**config.mk**
```make
export PLATFORM = asap7
export DESIGN_NAME = pt_walk_responder
export DESIGN_NICKNAME = d
export VERILOG_FILES = /design/src/rtl/mmu_pkg.sv /design/src/rtl/ptw_timeout_ctr.sv /design/src/rtl/pt_walk_responder.sv
export SDC_FILE = /design/constraint.sdc
export NUM_CORES = 1
export LEC_CHECK = 0
export BUFFER_PORTS_ARGS = -buffer_cell BUFx2_ASAP7_75t_R
export CORE_MARGIN = 1.2
export CORE_UTILIZATION = 55
export CORNER = WC
export CTS_BUF_LIST = BUFx4_ASAP7_75t_R BUFx8_ASAP7_75t_R
export DETAILED_ROUTE_END_ITERATION = 12
export PLACE_DENSITY_LB_ADDON = 0.3
export SYNTH_ARGS = -nofsm -noshare
export SYNTH_HDL_FRONTEND = slang
export SYNTH_HIERARCHICAL = 1
export SYNTH_MINIMUM_KEEP_SIZE = 0
export SYNTH_SLANG_ARGS = --single-unit
```
**constraint.sdc**
```tcl
# times in ps, capacitances in fF
create_clock -name clk -period 890 [get_ports clk]
set_input_delay 44.5 -clock clk [delete_from_list [all_inputs] [get_ports clk]]
set_output_delay 44.5 -clock clk [all_outputs]
set_load 2 [all_outputs]
```
**src/rtl/mmu_pkg.sv**
```systemverilog
// Shared MMU definitions: PTE bit positions, PPN field and page-table-walk responder states.
package mmu_pkg;

   localparam int unsigned PTE_VALID    = 31;
   localparam int unsigned PTE_USER     = 30;
   localparam int unsigned PTE_WRITE    = 29;
   localparam int unsigned PTE_EXEC     = 28;
   localparam int unsigned PTE_ACCESSED = 5;

   localparam int unsigned PTE_PPN_MSB  = 27;
   localparam int unsigned PTE_PPN_LSB  = 12;

   localparam logic [31:0] PTE_ACCESSED_MASK = 32'h1 << PTE_ACCESSED;

   typedef enum logic [1:0] {
      ST_IDLE,
      ST_RD_REQ,
      ST_WB_REQ,
      ST_RESP
   } ptw_state_e;

endpackage

```
**src/rtl/ptw_timeout_ctr.sv**
```systemverilog
// Bus-access watchdog: expired is high during the TIMEOUT_CYCLES-th enabled cycle after clear.
module ptw_timeout_ctr #(
   parameter int unsigned TIMEOUT_CYCLES = 255
) (
   input  logic clk,
   input  logic rst_n,
   input  logic clear,
   input  logic enable,
   output logic expired
);

   localparam int unsigned CW = (TIMEOUT_CYCLES > 2) ? $clog2(TIMEOUT_CYCLES) : 1;
   localparam logic [CW-1:0] LAST = CW'(TIMEOUT_CYCLES - 1);

   logic [CW-1:0] cnt_q, cnt_d;

   always_comb begin
      cnt_d = cnt_q;
      if (clear) begin
         cnt_d = '0;
      end else if (enable && (cnt_q != LAST)) begin
         cnt_d = cnt_q + 1'b1;
      end
   end

   assign expired = enable && (cnt_q == LAST);

   always_ff @(posedge clk or negedge rst_n) begin
      if (!rst_n) begin
         cnt_q <= '0;
      end else begin
         cnt_q <= cnt_d;
      end
   end

endmodule

```
**src/rtl/pt_walk_responder.sv**
```systemverilog
// Memory-side responder for MMU page-table-walk reads: bus fetch, timeout, alignment and error flags.
// Optional accessed-bit writeback is enabled by defining PTW_ACCESSED_BIT_EN.
module pt_walk_responder
   import mmu_pkg::*;
#(
   parameter int unsigned TIMEOUT_CYCLES = 255,
   parameter int unsigned CNT_W          = 16
) (
   input  logic             clk,
   input  logic             rst_n,
   input  logic [31:0]      pt_addr,
   input  logic             pt_read,
   output logic [31:0]      pt_data,
   output logic             pt_ready,
   output logic             mem_req,
   output logic             mem_we,
   output logic [31:0]      mem_addr,
   output logic [31:0]      mem_wdata,
   input  logic [31:0]      mem_rdata,
   input  logic             mem_ack,
   output logic             err_timeout,
   output logic             err_overrun,
   output logic             err_align,
   input  logic             clr_err,
   output logic [CNT_W-1:0] walk_count
);

   ptw_state_e       state_q, state_d;
   logic [31:0]      addr_q, addr_d;
   logic [31:0]      pte_q, pte_d;
   logic [31:0]      pt_data_q, pt_data_d;
   logic             pt_ready_q, pt_ready_d;
   logic             mem_req_q, mem_req_d;
   logic             err_timeout_q, err_timeout_d;
   logic             err_overrun_q, err_overrun_d;
   logic             err_align_q, err_align_d;
   logic [CNT_W-1:0] walk_count_q, walk_count_d;
`ifdef PTW_ACCESSED_BIT_EN
   logic             mem_we_q, mem_we_d;
   logic [31:0]      mem_wdata_q, mem_wdata_d;
`endif

   logic set_align, set_timeout, set_overrun;
   logic tmo_clear, tmo_enable, tmo_expired;

   ptw_timeout_ctr #(
      .TIMEOUT_CYCLES(TIMEOUT_CYCLES)
   ) u_tmo (
      .clk    (clk),
      .rst_n  (rst_n),
      .clear  (tmo_clear),
      .enable (tmo_enable),
      .expired(tmo_expired)
   );

   always_comb begin
      state_d      = state_q;
      addr_d       = addr_q;
      pte_d        = pte_q;
      pt_data_d    = pt_data_q;
      walk_count_d = walk_count_q;
      set_align    = 1'b0;
      set_timeout  = 1'b0;
      set_overrun  = pt_read && (state_q != ST_IDLE);
      tmo_clear    = 1'b0;
      tmo_enable   = (state_q == ST_RD_REQ) || (state_q == ST_WB_REQ);

      case (state_q)
         ST_IDLE: begin
            if (pt_read) begin
               addr_d = pt_addr;
               if (pt_addr[1:0] != 2'b00) begin
                  set_align = 1'b1;
                  pte_d     = '0;
                  state_d   = ST_RESP;
               end else begin
                  tmo_clear = 1'b1;
                  state_d   = ST_RD_REQ;
               end
            end
         end
         ST_RD_REQ: begin
            // ack beats an expiry landing in the same cycle
            if (mem_ack) begin
               pte_d   = mem_rdata;
               state_d = ST_RESP;
`ifdef PTW_ACCESSED_BIT_EN
               if (mem_rdata[PTE_VALID] && !mem_rdata[PTE_ACCESSED]) begin
                  pte_d     = mem_rdata | PTE_ACCESSED_MASK;
                  tmo_clear = 1'b1;
                  state_d   = ST_WB_REQ;
               end
`endif
            end else if (tmo_expired) begin
               pte_d       = '0;
               set_timeout = 1'b1;
               state_d     = ST_RESP;
            end
         end
         ST_WB_REQ: begin
            if (mem_ack) begin
               state_d = ST_RESP;
            end else if (tmo_expired) begin
               set_timeout = 1'b1;
               state_d     = ST_RESP;
            end
         end
         ST_RESP: begin
            state_d = ST_IDLE;
         end
         default: begin
            state_d = ST_IDLE;
         end
      endcase

      pt_ready_d = (state_d == ST_RESP);
      if ((state_d == ST_RESP) && (state_q != ST_RESP)) begin
         pt_data_d = pte_d;
         if (walk_count_q != '1) begin
            walk_count_d = walk_count_q + 1'b1;
         end
      end
      mem_req_d = (state_d == ST_RD_REQ) || (state_d == ST_WB_REQ);

`ifdef PTW_ACCESSED_BIT_EN
      mem_we_d    = (state_d == ST_WB_REQ);
      mem_wdata_d = mem_wdata_q;
      if ((state_d == ST_WB_REQ) && (state_q != ST_WB_REQ)) begin
         mem_wdata_d = pte_d;
      end
`endif

      err_timeout_d = (err_timeout_q && !clr_err) || set_timeout;
      err_overrun_d = (err_overrun_q && !clr_err) || set_overrun;
      err_align_d   = (err_align_q   && !clr_err) || set_align;
   end

   always_ff @(posedge clk or negedge rst_n) begin
      if (!rst_n) begin
         state_q       <= ST_IDLE;
         addr_q        <= '0;
         pte_q         <= '0;
         pt_data_q     <= '0;
         pt_ready_q    <= 1'b0;
         mem_req_q     <= 1'b0;
         err_timeout_q <= 1'b0;
         err_overrun_q <= 1'b0;
         err_align_q   <= 1'b0;
         walk_count_q  <= '0;
`ifdef PTW_ACCESSED_BIT_EN
         mem_we_q      <= 1'b0;
         mem_wdata_q   <= '0;
`endif
      end else begin
         state_q       <= state_d;
         addr_q        <= addr_d;
         pte_q         <= pte_d;
         pt_data_q     <= pt_data_d;
         pt_ready_q    <= pt_ready_d;
         mem_req_q     <= mem_req_d;
         err_timeout_q <= err_timeout_d;
         err_overrun_q <= err_overrun_d;
         err_align_q   <= err_align_d;
         walk_count_q  <= walk_count_d;
`ifdef PTW_ACCESSED_BIT_EN
         mem_we_q      <= mem_we_d;
         mem_wdata_q   <= mem_wdata_d;
`endif
      end
   end

   assign pt_data     = pt_data_q;
   assign pt_ready    = pt_ready_q;
   assign mem_req     = mem_req_q;
   assign mem_addr    = addr_q;
   assign err_timeout = err_timeout_q;
   assign err_overrun = err_overrun_q;
   assign err_align   = err_align_q;
   assign walk_count  = walk_count_q;
`ifdef PTW_ACCESSED_BIT_EN
   assign mem_we      = mem_we_q;
   assign mem_wdata   = mem_wdata_q;
`else
   assign mem_we      = 1'b0;
   assign mem_wdata   = '0;
`endif

endmodule

```
Word level (Yosys, flattened, before mapping) --
Index checks and enable logic that the tools add are counted.
Word-level totals: word-level logic and storage cells 64, output and inout bits 118, register bits 127, bits of input ports 69
Cells by class: add/sub/neg operators 2, multiplexer cells 21, eq/ne operators 10, reduce and logical (&&, ||, !) cells 20
Operators with widths (count):
- two-way mux 32 bit | 4
- case mux 32 bit (2 select lines) | 1
- adder 16 x 1 -> 16 bit (second input constant) | 1
- two-way mux 8 bit | 2
- != test 16 bit (second input constant) | 1
- two-way mux 1 bit | 9
- adder 8 x 1 -> 8 bit (second input constant) | 1
- == test 2 bit (second input constant) | 4
- == test 8 bit (second input constant) | 1
- two-way mux 2 bit | 4
- != test 8 bit (second input constant) | 1
- logical AND 1 bit | 7
- case mux 2 bit (3 select lines) | 1
- nonzero test 2 bit | 3
- logical OR 1 bit | 5
- == test 2 x 1 -> 1 bit (second input constant) | 2
- AND reduction 2 bit | 2
- logical NOT 2 bit | 1
- != test 2 bit (second input constant) | 1
- OR reduction 2 bit | 1
- logical NOT 1 bit | 1

Longest topological paths before layout --
Gate-level depths: netlist of run 1.
word-level depth 9, gate-level depth with buffers 11, depth with buffers taken out 9

Modules after synthesis --
Netlist of run 1, hierarchy kept.
By module, submodules not included:
- pt_walk_responder | area each 80.657 sq um, cells an instance 559, times used 1, sequential area each 45.111 sq um
- ptw_timeout_ctr | area each 6.109 sq um, cells an instance 41, times used 1, sequential area each 3.033 sq um

Worst setup path after synthesis of run 1 --
No wires, ideal clock.
path type reg-to-reg, start register u_tmo.cnt_q[1], end register pt_data_q[10] (netlist: pt_data[10]), data required time 855.9 ps, cell stages (with the launch flop) 12, library setup time 34.1 ps, buffers on the path 2, period minus slack after synthesis 601.0 ps, arrival 566.9 ps, setup slack 289.0 ps, cells stage by stage DFFASRHQNx1 > OR3x1 > OR4x1 > INVx1 > AND3x1 > OA31x2 > OAI21x1 > AND2x2 > BUFx3 > INVx2 > BUFx3 > OA21x2
Between the ends: word-level cells in the longest chain between the ends 7, elaborated cells between the ends (all ways) 10, those cells by class eq/ne (2); mux (6); reduce/logical (2)
RTL lines:
- start, declared | line ptw_timeout_ctr.sv:15 | logic [CW-1:0] cnt_q, cnt_d;
- start signal, assigned | line ptw_timeout_ctr.sv:32 | cnt_q <= cnt_d;
- == test 8 bit (*) | line ptw_timeout_ctr.sv:26 | assign expired = enable && (cnt_q == LAST);
- logical AND 1 bit (*) | line ptw_timeout_ctr.sv:26
- via tmo_expired | line pt_walk_responder.sv:44 | logic tmo_clear, tmo_enable, tmo_expired;
- two-way mux 2 bit | line pt_walk_responder.sv:94, pt_walk_responder.sv:103
- two-way mux 2 bit | line pt_walk_responder.sv:84 | if (mem_ack) begin
- case mux 2 bit (3 select lines) | line pt_walk_responder.sv:68 | case (state_q)
- == test 2 bit | line pt_walk_responder.sv:117 | if ((state_d == ST_RESP) && (state_q != ST_RESP)) begin
- logical AND 1 bit | line pt_walk_responder.sv:117
- end signal, assigned | line pt_walk_responder.sv:158 | pt_data_q <= pt_data_d;
- end, declared | line pt_walk_responder.sv:31 | logic [31:0] pt_data_q, pt_data_d;
Mark *: on every way through the listed nets, which the timed path passes. The rest lies on a longest branch. A chain may end at the register's enable or synchronous reset.

Worst setup path in the final report of run 1 --
Ends and elaborated chain as after synthesis.

==> key figures, run 1 <==
Timing
  – Slew Viols, Final: 0
  – Final Cycle Share: 92.0%
  – Fmax: 1.22 GHz
  – Tightest Pin Transition: 213 ps
  – Final Hold Viols: 0
  – RSZ-0062 raised after global routing: false
  – Skew final: 6.82 ps
  – Setup-failing EPs final: 0
  – Min Tclk post-route: 819 ps
  – Slew headroom: 33.4%
  – Fin Setup TNS: 0 ps

CTS
  – TritonCTS buffer count: 17
  – CTS H-tree lvls: 4
  – CTS tree: done
  – Skew-Pair Late Insertion Delay: 115 ps
  – CTS Buffer Depth: 2
  – Root Driver: BUFx4
  – Clk sink count: 127
  – Clock transition at path regs: 23 ps

Cells and area
  – Final core occ: 74.3%
  – Share of cells above drive strength 1: 43.4%
  – Final nets: 1013
  – Most common cell after layout, fill and taps aside: BUFx2
  – Area delta synth->final: 29.7%
  – Final Instance Count excl. Fillers: 1047
  – Inserted Diodes: 0
  – Most frequent cells in the layout: BUFx2 (257), DFFASRHQNx1 (127), TIEHIx1 (127), INVx1 (126), OR2x2 (38)

GRT
  – Vias in the first global route: 6123
  – First-pass GRT wire length: 3020 µm
  – GRT Total Usage: 10.4%
  – Largest net degree at the start of global routing: 65
  – Total gr overflow: 0

Hold path
  – Worst hold path class: primary input to register

Critical path
  – Kind of critical path: register to register
  – Worst path max stage delay: 139 ps
  – CP endpoint: pt_data[10]$_DFFE_PN0P_
  – R2R cell count: 9
  – CP Cell Sequence: OR3x1 -> OR4x1 -> INVx1 -> AND3x1 -> OA31x2 -> OAI21x1 -> AND2x2 -> INVx2 -> OA21x2
  – Critical R2R Launch: u_tmo/cnt_q[1]$_DFFE_PN0P_
  – R2R Path End: pt_data[10]$_DFFE_PN0P_
  – Max FO, Critical Path: 38
  – Family with the most delay on the worst path: simple AND/OR/NAND/NOR gates
  – WP depth: 9
  – CP Launch Type: register
  – CP Data Required Time: 972 ps
  – Worst Setup End Kind: register
  – CP max stage cell: INVx2
  – Setup crit start: u_tmo/cnt_q[1]$_DFFE_PN0P_
  – Worst reg2reg setup slack: 71 ps
  – Critical path buffers and inverters: 2
  – Arrival @ worst endpoint: 901 ps

Die
  – I/O pins: 187
  – Site Rows: 45
  – Core area: 152 µm²
  – Initial Utilization: 57.2%
  – Die Width: 15.0 µm
  – DIE HEIGHT: 15.0 µm
  – Die Footprint: 224 µm²

Synth
  – Yosys warning total: 33
  – Yosys reg bits: 127
  – Synth cell types: 31
  – Syn_area_per_cell: 0.145 µm²
  – Synth Cell Area: 86.8 µm²
  – Post-Syn Instances: 600
  – Synth async-reset ratio: 100%
  – Main flop type after synthesis: DFFASRHQNx1
  – Sequential cell area fraction in the yosys report: 55.5%

Routing
  – Number of vias per cell: 6.09
  – Final WL: 1880 µm
  – Post-route ant nets: 0
  – Iter 0 DRT Violations: 193
  – Remaining DRCs: 0
  – Routed WL per cell: 1.80 µm
  – Via count: 6373
  – DRT Pass-1 Iters: 4

Pwr
  – Sequential power share: 36.3%
  – Leak: 1010 nW
  – Clock share of power: 17.7%
  – P_sw: 230 µW
  – Pwr per Cell Area: 6010 nW/µm²
  – Worst VDD drop: 1.77 mV
  – P_int: 445 µW
  – Combinational share of power: 46.1%
  – Sw Share: 34.1%

Place
  – Final Wtd Congestion: 0.565
  – Port Buffers: 153
  – Detailed Place HPWL: 1290 µm
  – Placed insts: 911

Run status
  – Status: completed

Run
  – Max_cap viols: 0
[metal layers]
| layer | wire [µm] | track usage (%) |
|---|---|---|
| M4 | 223 | 4.00 |
| M2 | 628 | 22.2 |
| M7 | 0 | 0 |
| M6 | 0 | 0 |
| M3 | 939 | 21.1 |
| M5 | 87 | 3.84 |
[state kept, by name, summed over array words and instances, names as in the netlist]
name         cells
walk_count      16
pt_data         32
err_overrun      1
pte_q           32
pt_ready         1
mem_addr        32
state_q          2
err_align        1
err_timeout      1
mem_req          1
u_tmo/cnt_q      8
[cell usage after synthesis, types with 7 or more instances]
cell / count / area (µm²)
BUFx6f: 7 / 1.02
OR4x1: 10 / 1.02
OR3x1: 16 / 1.40
AND3x1: 7 / 0.612
INVx1: 126 / 5.51
DFFASRHQNx1: 127 / 48.1
BUFx2: 69 / 5.03
AND2x2: 36 / 3.15
OR2x2: 38 / 3.32
AO32x1: 33 / 3.85
OA21x2: 37 / 3.78
BUFx3: 16 / 1.40
XNOR2x1: 9 / 1.57
AO21x1: 31 / 2.71
[worst register-to-register path, delay by kind of cell (launching register included)]
kind	cells	stage delay [ps]
flip-flops	1	111
AO/OA/AOI/OAI	3	193
AND/OR/NAND/NOR	4	322
buffers and inverters	2	161
[worst min-delay path by stage]
| stage | from | end | cells past startpoint |
|---|---|---|---|
| finish | pt_addr[28] | mem_addr[28]$_DFFE_PN0P_ | 4 |
| global route | pt_addr[31] | mem_addr[31]$_DFFE_PN0P_ | 4 |
| CTS | pt_addr[29] | mem_addr[29]$_DFFE_PN0P_ | 4 |
| detailed placement | rst_n | mem_addr[11]$_DFFE_PN0P_ | 1 |
| global placement | rst_n | mem_addr[11]$_DFFE_PN0P_ | 1 |
| floorplan | rst_n | err_align$_DFF_PN0_ | 0 |
[through the flow]
| step | hold WS (ps) | area (µm²) | setup WS, ps | total power, mW |
|---|---|---|---|---|
| 4_1_cts | 7.16 | 113 | 81.2 | 0.675 |
| 5_1_grt | 1.48 | 113 | 44.1 | 0.702 |
| 3_3_place_gp | 85.0 | 100 | 105 | 0.544 |
| 6_report | 11.1 | 113 | 71.5 | 0.677 |
| 3_5_place_dp | 84.9 | 100 | 87.9 | 0.549 |
| 2_1_floorplan | 16.3 | 93.6 | 289 | 0.504 |
[kinds of logic (layout without fill, tap and decap cells)]
family | Yosys count | after routing | synth area share (%)
buffers and inverters | 220 | 420 | 15.1
DFF | 127 | 127 | 55.5
and+or+nand+nor | 123 | 123 | 12.8
AOI/OAI and AO/OA | 113 | 113 | 13.7
xor gates and xnor gates | 14 | 14 | 2.74
other | 3 | 160 | 0.151
[power by group through the flow]
stage	logic, mW	registers (mW)	clock network [mW]
after floorplan	0.261	0.243	0
after global placement	0.297	0.247	0
after detailed placement	0.301	0.248	0
after CTS	0.310	0.245	0.120
after global routing	0.328	0.249	0.126
final	0.312	0.245	0.120
[what timing repair did]
action	4_1_cts	5_1_grt
endpoints found under the hold margin	130	0
setup buffers	0	0
hold buffers	104	0
[cell type report]
| class | count | area [µm²] |
|---|---|---|
| Clock inverter | 5 | 0.335 |
| Sequential cell | 127 | 48.1 |
| Multi-Input combinational cell | 250 | 25.4 |
| Timing Repair Buffer | 260 | 19.1 |
| Fill cell | 734 | 39.0 |
| Tap cell | 90 | 2.62 |
| Clock buffer | 27 | 4.29 |
| Inverter | 128 | 5.64 |
| Tie cell | 160 | 7.00 |
(Power assumes the default switching activity.)
==> inputs of run 2 (changes only) <==
--- a/config.mk
+++ b/config.mk
@@ -11,7 +11,7 @@
 export CORNER = WC
 export CTS_BUF_LIST = BUFx4_ASAP7_75t_R BUFx8_ASAP7_75t_R
 export DETAILED_ROUTE_END_ITERATION = 12
-export PLACE_DENSITY_LB_ADDON = 0.3
+export PLACE_DENSITY = 0.84
 export SYNTH_ARGS = -nofsm -noshare
 export SYNTH_HDL_FRONTEND = slang
 export SYNTH_HIERARCHICAL = 1
==> constraint.sdc (replaced) <==
# times in ps, capacitances in fF
create_clock -name clk -period 801 [get_ports clk]
set_input_delay 240.3 -clock clk [delete_from_list [all_inputs] [get_ports clk]]
set_output_delay 240.3 -clock clk [all_outputs]
set_load 2 [all_outputs]
==> key figures, run 2 (same netlist as run 1, synthesis figures left out) <==
Die
  – Site Rows: 45 (unchanged)
  – I/O pins: 187 (unchanged)
  – Die Width: 15.0 µm (unchanged)
  – DIE HEIGHT: 15.0 µm (unchanged)
  – Die Footprint: 224 µm² (unchanged)
  – Core area: 152 µm² (unchanged)
  – Initial Utilization: 57.2% (unchanged)

Routing
  – Remaining DRCs: 0 (unchanged)
  – Iter 0 DRT Violations: 160 (was 193)
  – DRT Pass-1 Iters: 4 (unchanged)
  – Routed WL per cell: 1.79 µm (was 1.80 µm)
  – Via count: 5806 (was 6373)
  – Number of vias per cell: 6.14 (was 6.09)
  – Final WL: 1690 µm (was 1880 µm)
  – Post-route ant nets: 0 (unchanged)

Critical path
  – Worst Setup End Kind: register (unchanged)
  – R2R cell count: 9 (unchanged)
  – Kind of critical path: register to register (unchanged)
  – CP Launch Type: register (unchanged)
  – CP Data Required Time: 881 ps (was 972 ps)
  – Max FO, Critical Path: 33 (was 38)
  – Arrival @ worst endpoint: 786 ps (was 901 ps)

Timing
  – Tightest Pin Transition: 205 ps (was 213 ps)
  – Skew final: 7.12 ps (was 6.82 ps)
  – Slew headroom: 35.8% (was 33.4%)
  – Fin Setup TNS: 0 ps (unchanged)
  – Setup-failing EPs final: 0 (unchanged)
  – Fmax: 1.42 GHz (was 1.22 GHz)
  – Final Hold Viols: 0 (unchanged)
  – RSZ-0062 raised after global routing: false (unchanged)
  – Final Cycle Share: 88.2% (was 92.0%)
  – Min Tclk post-route: 706 ps (was 819 ps)
  – Slew Viols, Final: 0 (unchanged)

Pwr
  – Design Power: 725 µW (was 677 µW)
  – Leak: 904 nW (was 1010 nW)
  – Pwr per Cell Area: 6940 nW/µm² (was 6010 nW/µm²)
  – Worst VDD drop: 1.93 mV (was 1.77 mV)

CTS
  – Post_cts resized: 0
  – Root Driver: BUFx4 (unchanged)
  – Clock transition at path regs: 22 ps (was 23 ps)
  – Setup Fix Bufs, Post-CTS: 0 (unchanged)
  – CTS Hold Bufs: 0 (was 104)
  – Clk sink count: 127 (unchanged)
  – Skew-Pair Late Insertion Delay: 112 ps (was 115 ps)
  – CTS tree: done (unchanged)
  – CTS H-tree lvls: 4 (unchanged)
  – TritonCTS buffer count: 17 (unchanged)
  – CTS Buffer Depth: 2 (unchanged)

GRT
  – GRT Total Usage: 9.24% (was 10.4%)
  – First-pass GRT wire length: 2700 µm (was 3020 µm)
  – Largest net degree at the start of global routing: 66 (was 65)
  – Vias in the first global route: 5517 (was 6123)
  – Total gr overflow: 0 (unchanged)

Cells and area
  – Share of cells above drive strength 1: 36.6% (was 43.4%)
  – Most common cell after layout, fill and taps aside: BUFx2 (unchanged)
  – Inserted Diodes: 0 (unchanged)
  – Area delta synth->final: 20.5% (was 29.7%)
  – Most frequent cells in the layout: BUFx2 (156), DFFASRHQNx1 (127), TIEHIx1 (127), INVx1 (126), OR2x2 (38) (was BUFx2 (257), DFFASRHQNx1 (127), TIEHIx1 (127), INVx1 (126), OR2x2 (38))
  – Final nets: 911 (was 1013)

Hold path
  – Min-Delay Path Depth: 1 (was 4)
  – Worst hold path class: register to register (was primary input to register)

Place
  – Port Buffers: 153 (unchanged)
  – Detailed Place HPWL: 1280 µm (was 1290 µm)
  – Final Wtd Congestion: 0.574 (was 0.565)

Run status
  – Status: completed (unchanged)

Run
  – Max_cap viols: 0 (unchanged)
[run 2: changes by cell type in the layout (fill, tap and decap cells not counted), sizes merged]
cell | before | now
BUF | 287 | 178
INV | 133 | 140
[run 2: through the flow]
| stage | hold WS (ps) | cells | util (%) | worst slack (ps) | area [µm²] |
|---|---|---|---|---|---|
| floorplan | 83.3 | 757 | - | 200 | 93.6 |
| global placement | 88.7 | 913 | 66.3 | 121 | 100 |
| detailed placement | 90.4 | 913 | 66.3 | 105 | 100 |
| CTS | 90.5 | 945 | 69.0 | 98.8 | 105 |
| global route | 94.6 | 945 | 69.0 | 71.8 | 105 |
| finish | 91.0 | 945 | 69.0 | 94.9 | 105 |
[run 2: final cells by class]
| type | instances | area, µm² |
|---|---|---|
| tap | 90 | 2.62 |
| tie | 160 | 7.00 |
| clock buffer | 20 | 3.28 |
| timing repair buffer | 158 | 11.6 |
| fill | 790 | 47.0 |
| clock inverter | 12 | 0.831 |
| inverter | 128 | 5.64 |
| sequential | 127 | 48.1 |
| multi-input combinational | 250 | 25.4 |
[run 2: worst paths after layout]
kind	startpoint	end	slack [ps]
max in group asynchronous	rst_n	pte_q[2]$_DFF_PN0_	476
worst max-delay path	u_tmo/cnt_q[1]$_DFFE_PN0P_	pt_data[3]$_DFFE_PN0P_	95
worst max register to register	u_tmo/cnt_q[1]$_DFFE_PN0P_	pt_data[3]$_DFFE_PN0P_	95
worst min-delay path	walk_count[15]$_DFFE_PN0P_	walk_count[15]$_DFFE_PN0P_	91
min in group asynchronous	rst_n	mem_addr[13]$_DFFE_PN0P_	152
worst min register to register	walk_count[15]$_DFFE_PN0P_	walk_count[15]$_DFFE_PN0P_	91
[run 2: power by group]
group / switching (mW) / leakage (nW) / internal, mW
sequential: 0.0300 / 292 / 0.243
clock: 0.0539 / 72.7 / 0.0653
combinational: 0.168 / 538 / 0.165
total: 0.252 / 904 / 0.473
[run 2: worst max-delay path: stages (launching register included)]
cell and delay [ps]:
DFFASRHQNx1 111, OR3x1 66, OR4x1 71, INVx1 18, AND3x1 55, NOR2x1 27, OR3x1 58, AND2x2 80
INVx2 114, OA21x2 64
[run 2: layer usage]
metal	vias up	share of wire (%)	GRT usage, %	wire length [µm]
M7	-	0	0	0
M6	0	0	0	0
M5	0	5.3	3.68	90
M4	97	13	3.85	222
M3	472	46	17.2	780
M2	3097	35	21.0	594
M1	2140	-	-	-
==> inputs of run 3 (changes only) <==
--- a/config.mk
+++ b/config.mk
@@ -5,13 +5,14 @@
 export SDC_FILE = /design/constraint.sdc
 export NUM_CORES = 1
 export LEC_CHECK = 0
+export ABC_AREA = 1
 export BUFFER_PORTS_ARGS = -buffer_cell BUFx2_ASAP7_75t_R
 export CORE_MARGIN = 1.2
 export CORE_UTILIZATION = 55
 export CORNER = WC
-export CTS_BUF_LIST = BUFx4_ASAP7_75t_R BUFx8_ASAP7_75t_R
+export CTS_BUF_LIST = BUFx4_ASAP7_75t_R BUFx8_ASAP7_75t_R BUFx16f_ASAP7_75t_R
 export DETAILED_ROUTE_END_ITERATION = 12
-export PLACE_DENSITY = 0.84
+export PLACE_DENSITY = 0.89
 export SYNTH_ARGS = -nofsm -noshare
 export SYNTH_HDL_FRONTEND = slang
 export SYNTH_HIERARCHICAL = 1
==> key figures, run 3 <==
Synth
  – Leading area contributor after synthesis: DFFASRHQNx1 (unchanged)
  – Synth top area cells: DFFASRHQNx1 (48%), INVx1 (7.4%), OAI21x1 (4.9%) (was DFFASRHQNx1 (55%), INVx1 (6.4%), BUFx2 (5.8%))
  – Top post-synthesis cells by count: INVx1 (168), DFFASRHQNx1 (127), BUFx2 (60) (was DFFASRHQNx1 (127), INVx1 (126), BUFx2 (69))
  – Synth cell types: 34 (was 31)
  – Synth Cell Area: 99.8 µm² (was 86.8 µm²)
  – Sequential cell area fraction in the yosys report: 48.3% (was 55.5%)
  – Main flop type after synthesis: DFFASRHQNx1 (unchanged)
  – Share of the synthesized area in the top cell type: 48.3% (was 55.5%)
  – Syn_area_per_cell: 0.141 µm² (was 0.145 µm²)
  – Yosys warning total: 33 (unchanged)
  – Post-Syn Instances: 710 (was 600)
  – Most frequent cell after synthesis: INVx1 (was DFFASRHQNx1)
  – Synth async-reset ratio: 100% (unchanged)
  – Yosys reg bits: 127 (unchanged)

GRT
  – Largest net degree at the start of global routing: 77 (was 66)
  – Total gr overflow: 0 (unchanged)
  – Vias in the first global route: 6599 (was 5517)
  – First-pass GRT wire length: 3160 µm (was 2700 µm)
  – GRT Total Usage: 9.72% (was 9.24%)

Critical path
  – Max FO, Critical Path: 47 (was 33)
  – Kind of critical path: register to register (unchanged)
  – CP Launch Type: register (unchanged)
  – Worst Setup End Kind: register (unchanged)
  – CP Data Required Time: 917 ps (was 881 ps)
  – Arrival @ worst endpoint: 808 ps (was 786 ps)

Pwr
  – Leak: 1120 nW (was 904 nW)
  – Sw Share: 38.3% (was 34.7%)
  – Combinational share of power: 43.9% (was 45.9%)
  – Sequential power share: 32.9% (was 37.6%)
  – Pwr per Cell Area: 6820 nW/µm² (was 6940 nW/µm²)
  – Worst VDD drop: 2.43 mV (was 1.93 mV)
  – Clock share of power: 23.2% (was 16.4%)
  – P_int: 515 µW (was 473 µW)
  – P_sw: 320 µW (was 252 µW)

Cells and area
  – Inserted Diodes: 0 (unchanged)
  – Area delta synth->final: 22.7% (was 20.5%)
  – Share of cells above drive strength 1: 29.3% (was 36.6%)
  – Final Instance Count excl. Fillers: 1089 (was 945)
  – Final nets: 1047 (was 911)
  – Fillcell total: 891 (was 790)
  – Most common cell after layout, fill and taps aside: INVx1 (was BUFx2)
  – Most frequent cells in the layout: INVx1 (168), BUFx2 (157), DFFASRHQNx1 (127), TIEHIx1 (127), OAI21x1 (42) (was BUFx2 (156), DFFASRHQNx1 (127), TIEHIx1 (127), INVx1 (126), OR2x2 (38))

CTS
  – Skew-Pair Late Insertion Delay: 155 ps (was 112 ps)
  – CTS Buffer Depth: 2 (unchanged)
  – CTS H-tree lvls: 4 (unchanged)
  – Clock transition at path regs: 21 ps (was 22 ps)
  – TritonCTS buffer count: 17 (unchanged)
  – Clk sink count: 127 (unchanged)
  – Post_cts resized: 0 (unchanged)
  – Root Driver: BUFx4 (unchanged)
  – CTS tree: done (unchanged)
  – Setup Fix Bufs, Post-CTS: 0 (unchanged)
  – CTS Hold Bufs: 0 (unchanged)

Routing
  – Iter 0 DRT Violations: 193 (was 160)
  – Post-route ant nets: 0 (unchanged)
  – Number of vias per cell: 6.27 (was 6.14)
  – Via count: 6830 (was 5806)
  – Remaining DRCs: 0 (unchanged)
  – Final WL: 1950 µm (was 1690 µm)
  – DRT Pass-1 Iters: 4 (unchanged)
  – Routed WL per cell: 1.79 µm (about the same)

Die
  – Initial Utilization: 56.3% (was 57.2%)
  – DIE HEIGHT: 15.9 µm (was 15.0 µm)
  – Site Rows: 49 (was 45)
  – Die Width: 15.9 µm (was 15.0 µm)
  – Die Footprint: 252 µm² (was 224 µm²)
  – Core area: 177 µm² (was 152 µm²)
  – I/O pins: 187 (unchanged)

Run
  – Max_cap viols: 0 (unchanged)

Timing
  – Final Cycle Share: 86.4% (was 88.2%)
  – Slew Viols, Final: 0 (unchanged)
  – Min Tclk post-route: 692 ps (was 706 ps)
  – Slew headroom: 14.7% (was 35.8%)
  – Final Hold Viols: 0 (unchanged)
  – Skew final: 11.1 ps (was 7.12 ps)
  – Fmax: 1.44 GHz (was 1.42 GHz)
  – Tightest Pin Transition: 273 ps (was 205 ps)
  – Fin Setup TNS: 0 ps (unchanged)
  – RSZ-0062 raised after global routing: false (unchanged)
  – Setup-failing EPs final: 0 (unchanged)

Place
  – Port Buffers: 153 (unchanged)
  – Final Wtd Congestion: 0.564 (was 0.574)
  – Detailed Place HPWL: 1430 µm (was 1280 µm)
  – Placed insts: 1057 (was 913)

Hold path
  – Worst hold path class: register to register (unchanged)

Run status
  – Status: completed (unchanged)
==> run 3: worst paths after layout <==
path | depth (start not counted) | slack (ps) | end | startpoint
setup / recovery | 11 | 109 | walk_count[8]$_DFFE_PN0P_ | u_tmo/cnt_q[0]$_DFFE_PN0P_
hold / removal | 1 | 94 | walk_count[15]$_DFFE_PN0P_ | walk_count[15]$_DFFE_PN0P_
setup reg to reg | 11 | 109 | walk_count[8]$_DFFE_PN0P_ | u_tmo/cnt_q[0]$_DFFE_PN0P_
hold reg to reg | 1 | 94 | walk_count[15]$_DFFE_PN0P_ | walk_count[15]$_DFFE_PN0P_
max in group asynchronous | 2 | 495 | pte_q[21]$_DFF_PN0_ | rst_n
min in group asynchronous | 1 | 109 | mem_addr[19]$_DFFE_PN0P_ | rst_n
==> run 3: metal layers <==
metal	up-vias	global-route usage [%]	routed length, µm
M1	2573	-	-
M2	3647	21.0	640
M3	455	19.4	951
M4	155	2.92	206
M5	0	4.73	155
M6	0	0	0
M7	-	0	0
==> run 3: power by group through the flow <==
stage | clock [mW] | combinational, mW | sequential [mW]
floorplan | 0 | 0.305 | 0.268
global placement | 0 | 0.363 | 0.276
detailed placement | 0 | 0.368 | 0.277
CTS | 0.195 | 0.369 | 0.275
global route | 0.201 | 0.390 | 0.279
finish | 0.194 | 0.367 | 0.275
==> run 3: cell type report <==
class,count,area (µm²),share of cell area [%]
clock inverter,14,1.12,0.917
tap,98,2.86,2.33
tie,160,7.00,5.72
inverter,172,7.67,6.26
timing repair buffer,162,12.0,9.78
clock buffer,18,5.41,4.42
multi-input combinational,338,38.3,31.3
sequential,127,48.1,39.3
==> run 3: kinds of logic after synthesis <==
family                 Yosys count  share of synthesized area (%)
AO/OA/AOI/OAI                  185                           22.5
flip-flops                     127                           48.3
XOR/XNOR                        14                           2.25
buffers and inverters          242                           13.3
other                            3                          0.132
AND/OR/NAND/NOR                139                           13.6
==> run 3: through the flow <==
| step | cell area (µm²) | utilization, % | setup slack [ps] | total power [mW] | hold slack [ps] |
|---|---|---|---|---|---|
| 2_1_floorplan | 107 | - | 226 | 0.572 | 88.5 |
| 3_3_place_gp | 116 | 65.4 | 117 | 0.639 | 94.3 |
| 3_5_place_dp | 116 | 65.4 | 110 | 0.645 | 93.9 |
| 4_1_cts | 122 | 69.1 | 109 | 0.839 | 93.9 |
| 5_1_grt | 122 | 69.1 | 78.2 | 0.870 | 98.4 |
| 6_report | 122 | 69.1 | 109 | 0.836 | 94.3 |
==> run 3: critical path: stages (launching register included) <==
cell and delay (ps):
DFFASRHQNx1 150, INVx5 28, NOR2x2 18, NAND2x1 28, INVx1 17, AND3x1 38, NOR2x2 83, OAI21x1 42
OAI21x1 40, BUFx3 98, AOI211x1 55, NOR2x1 22
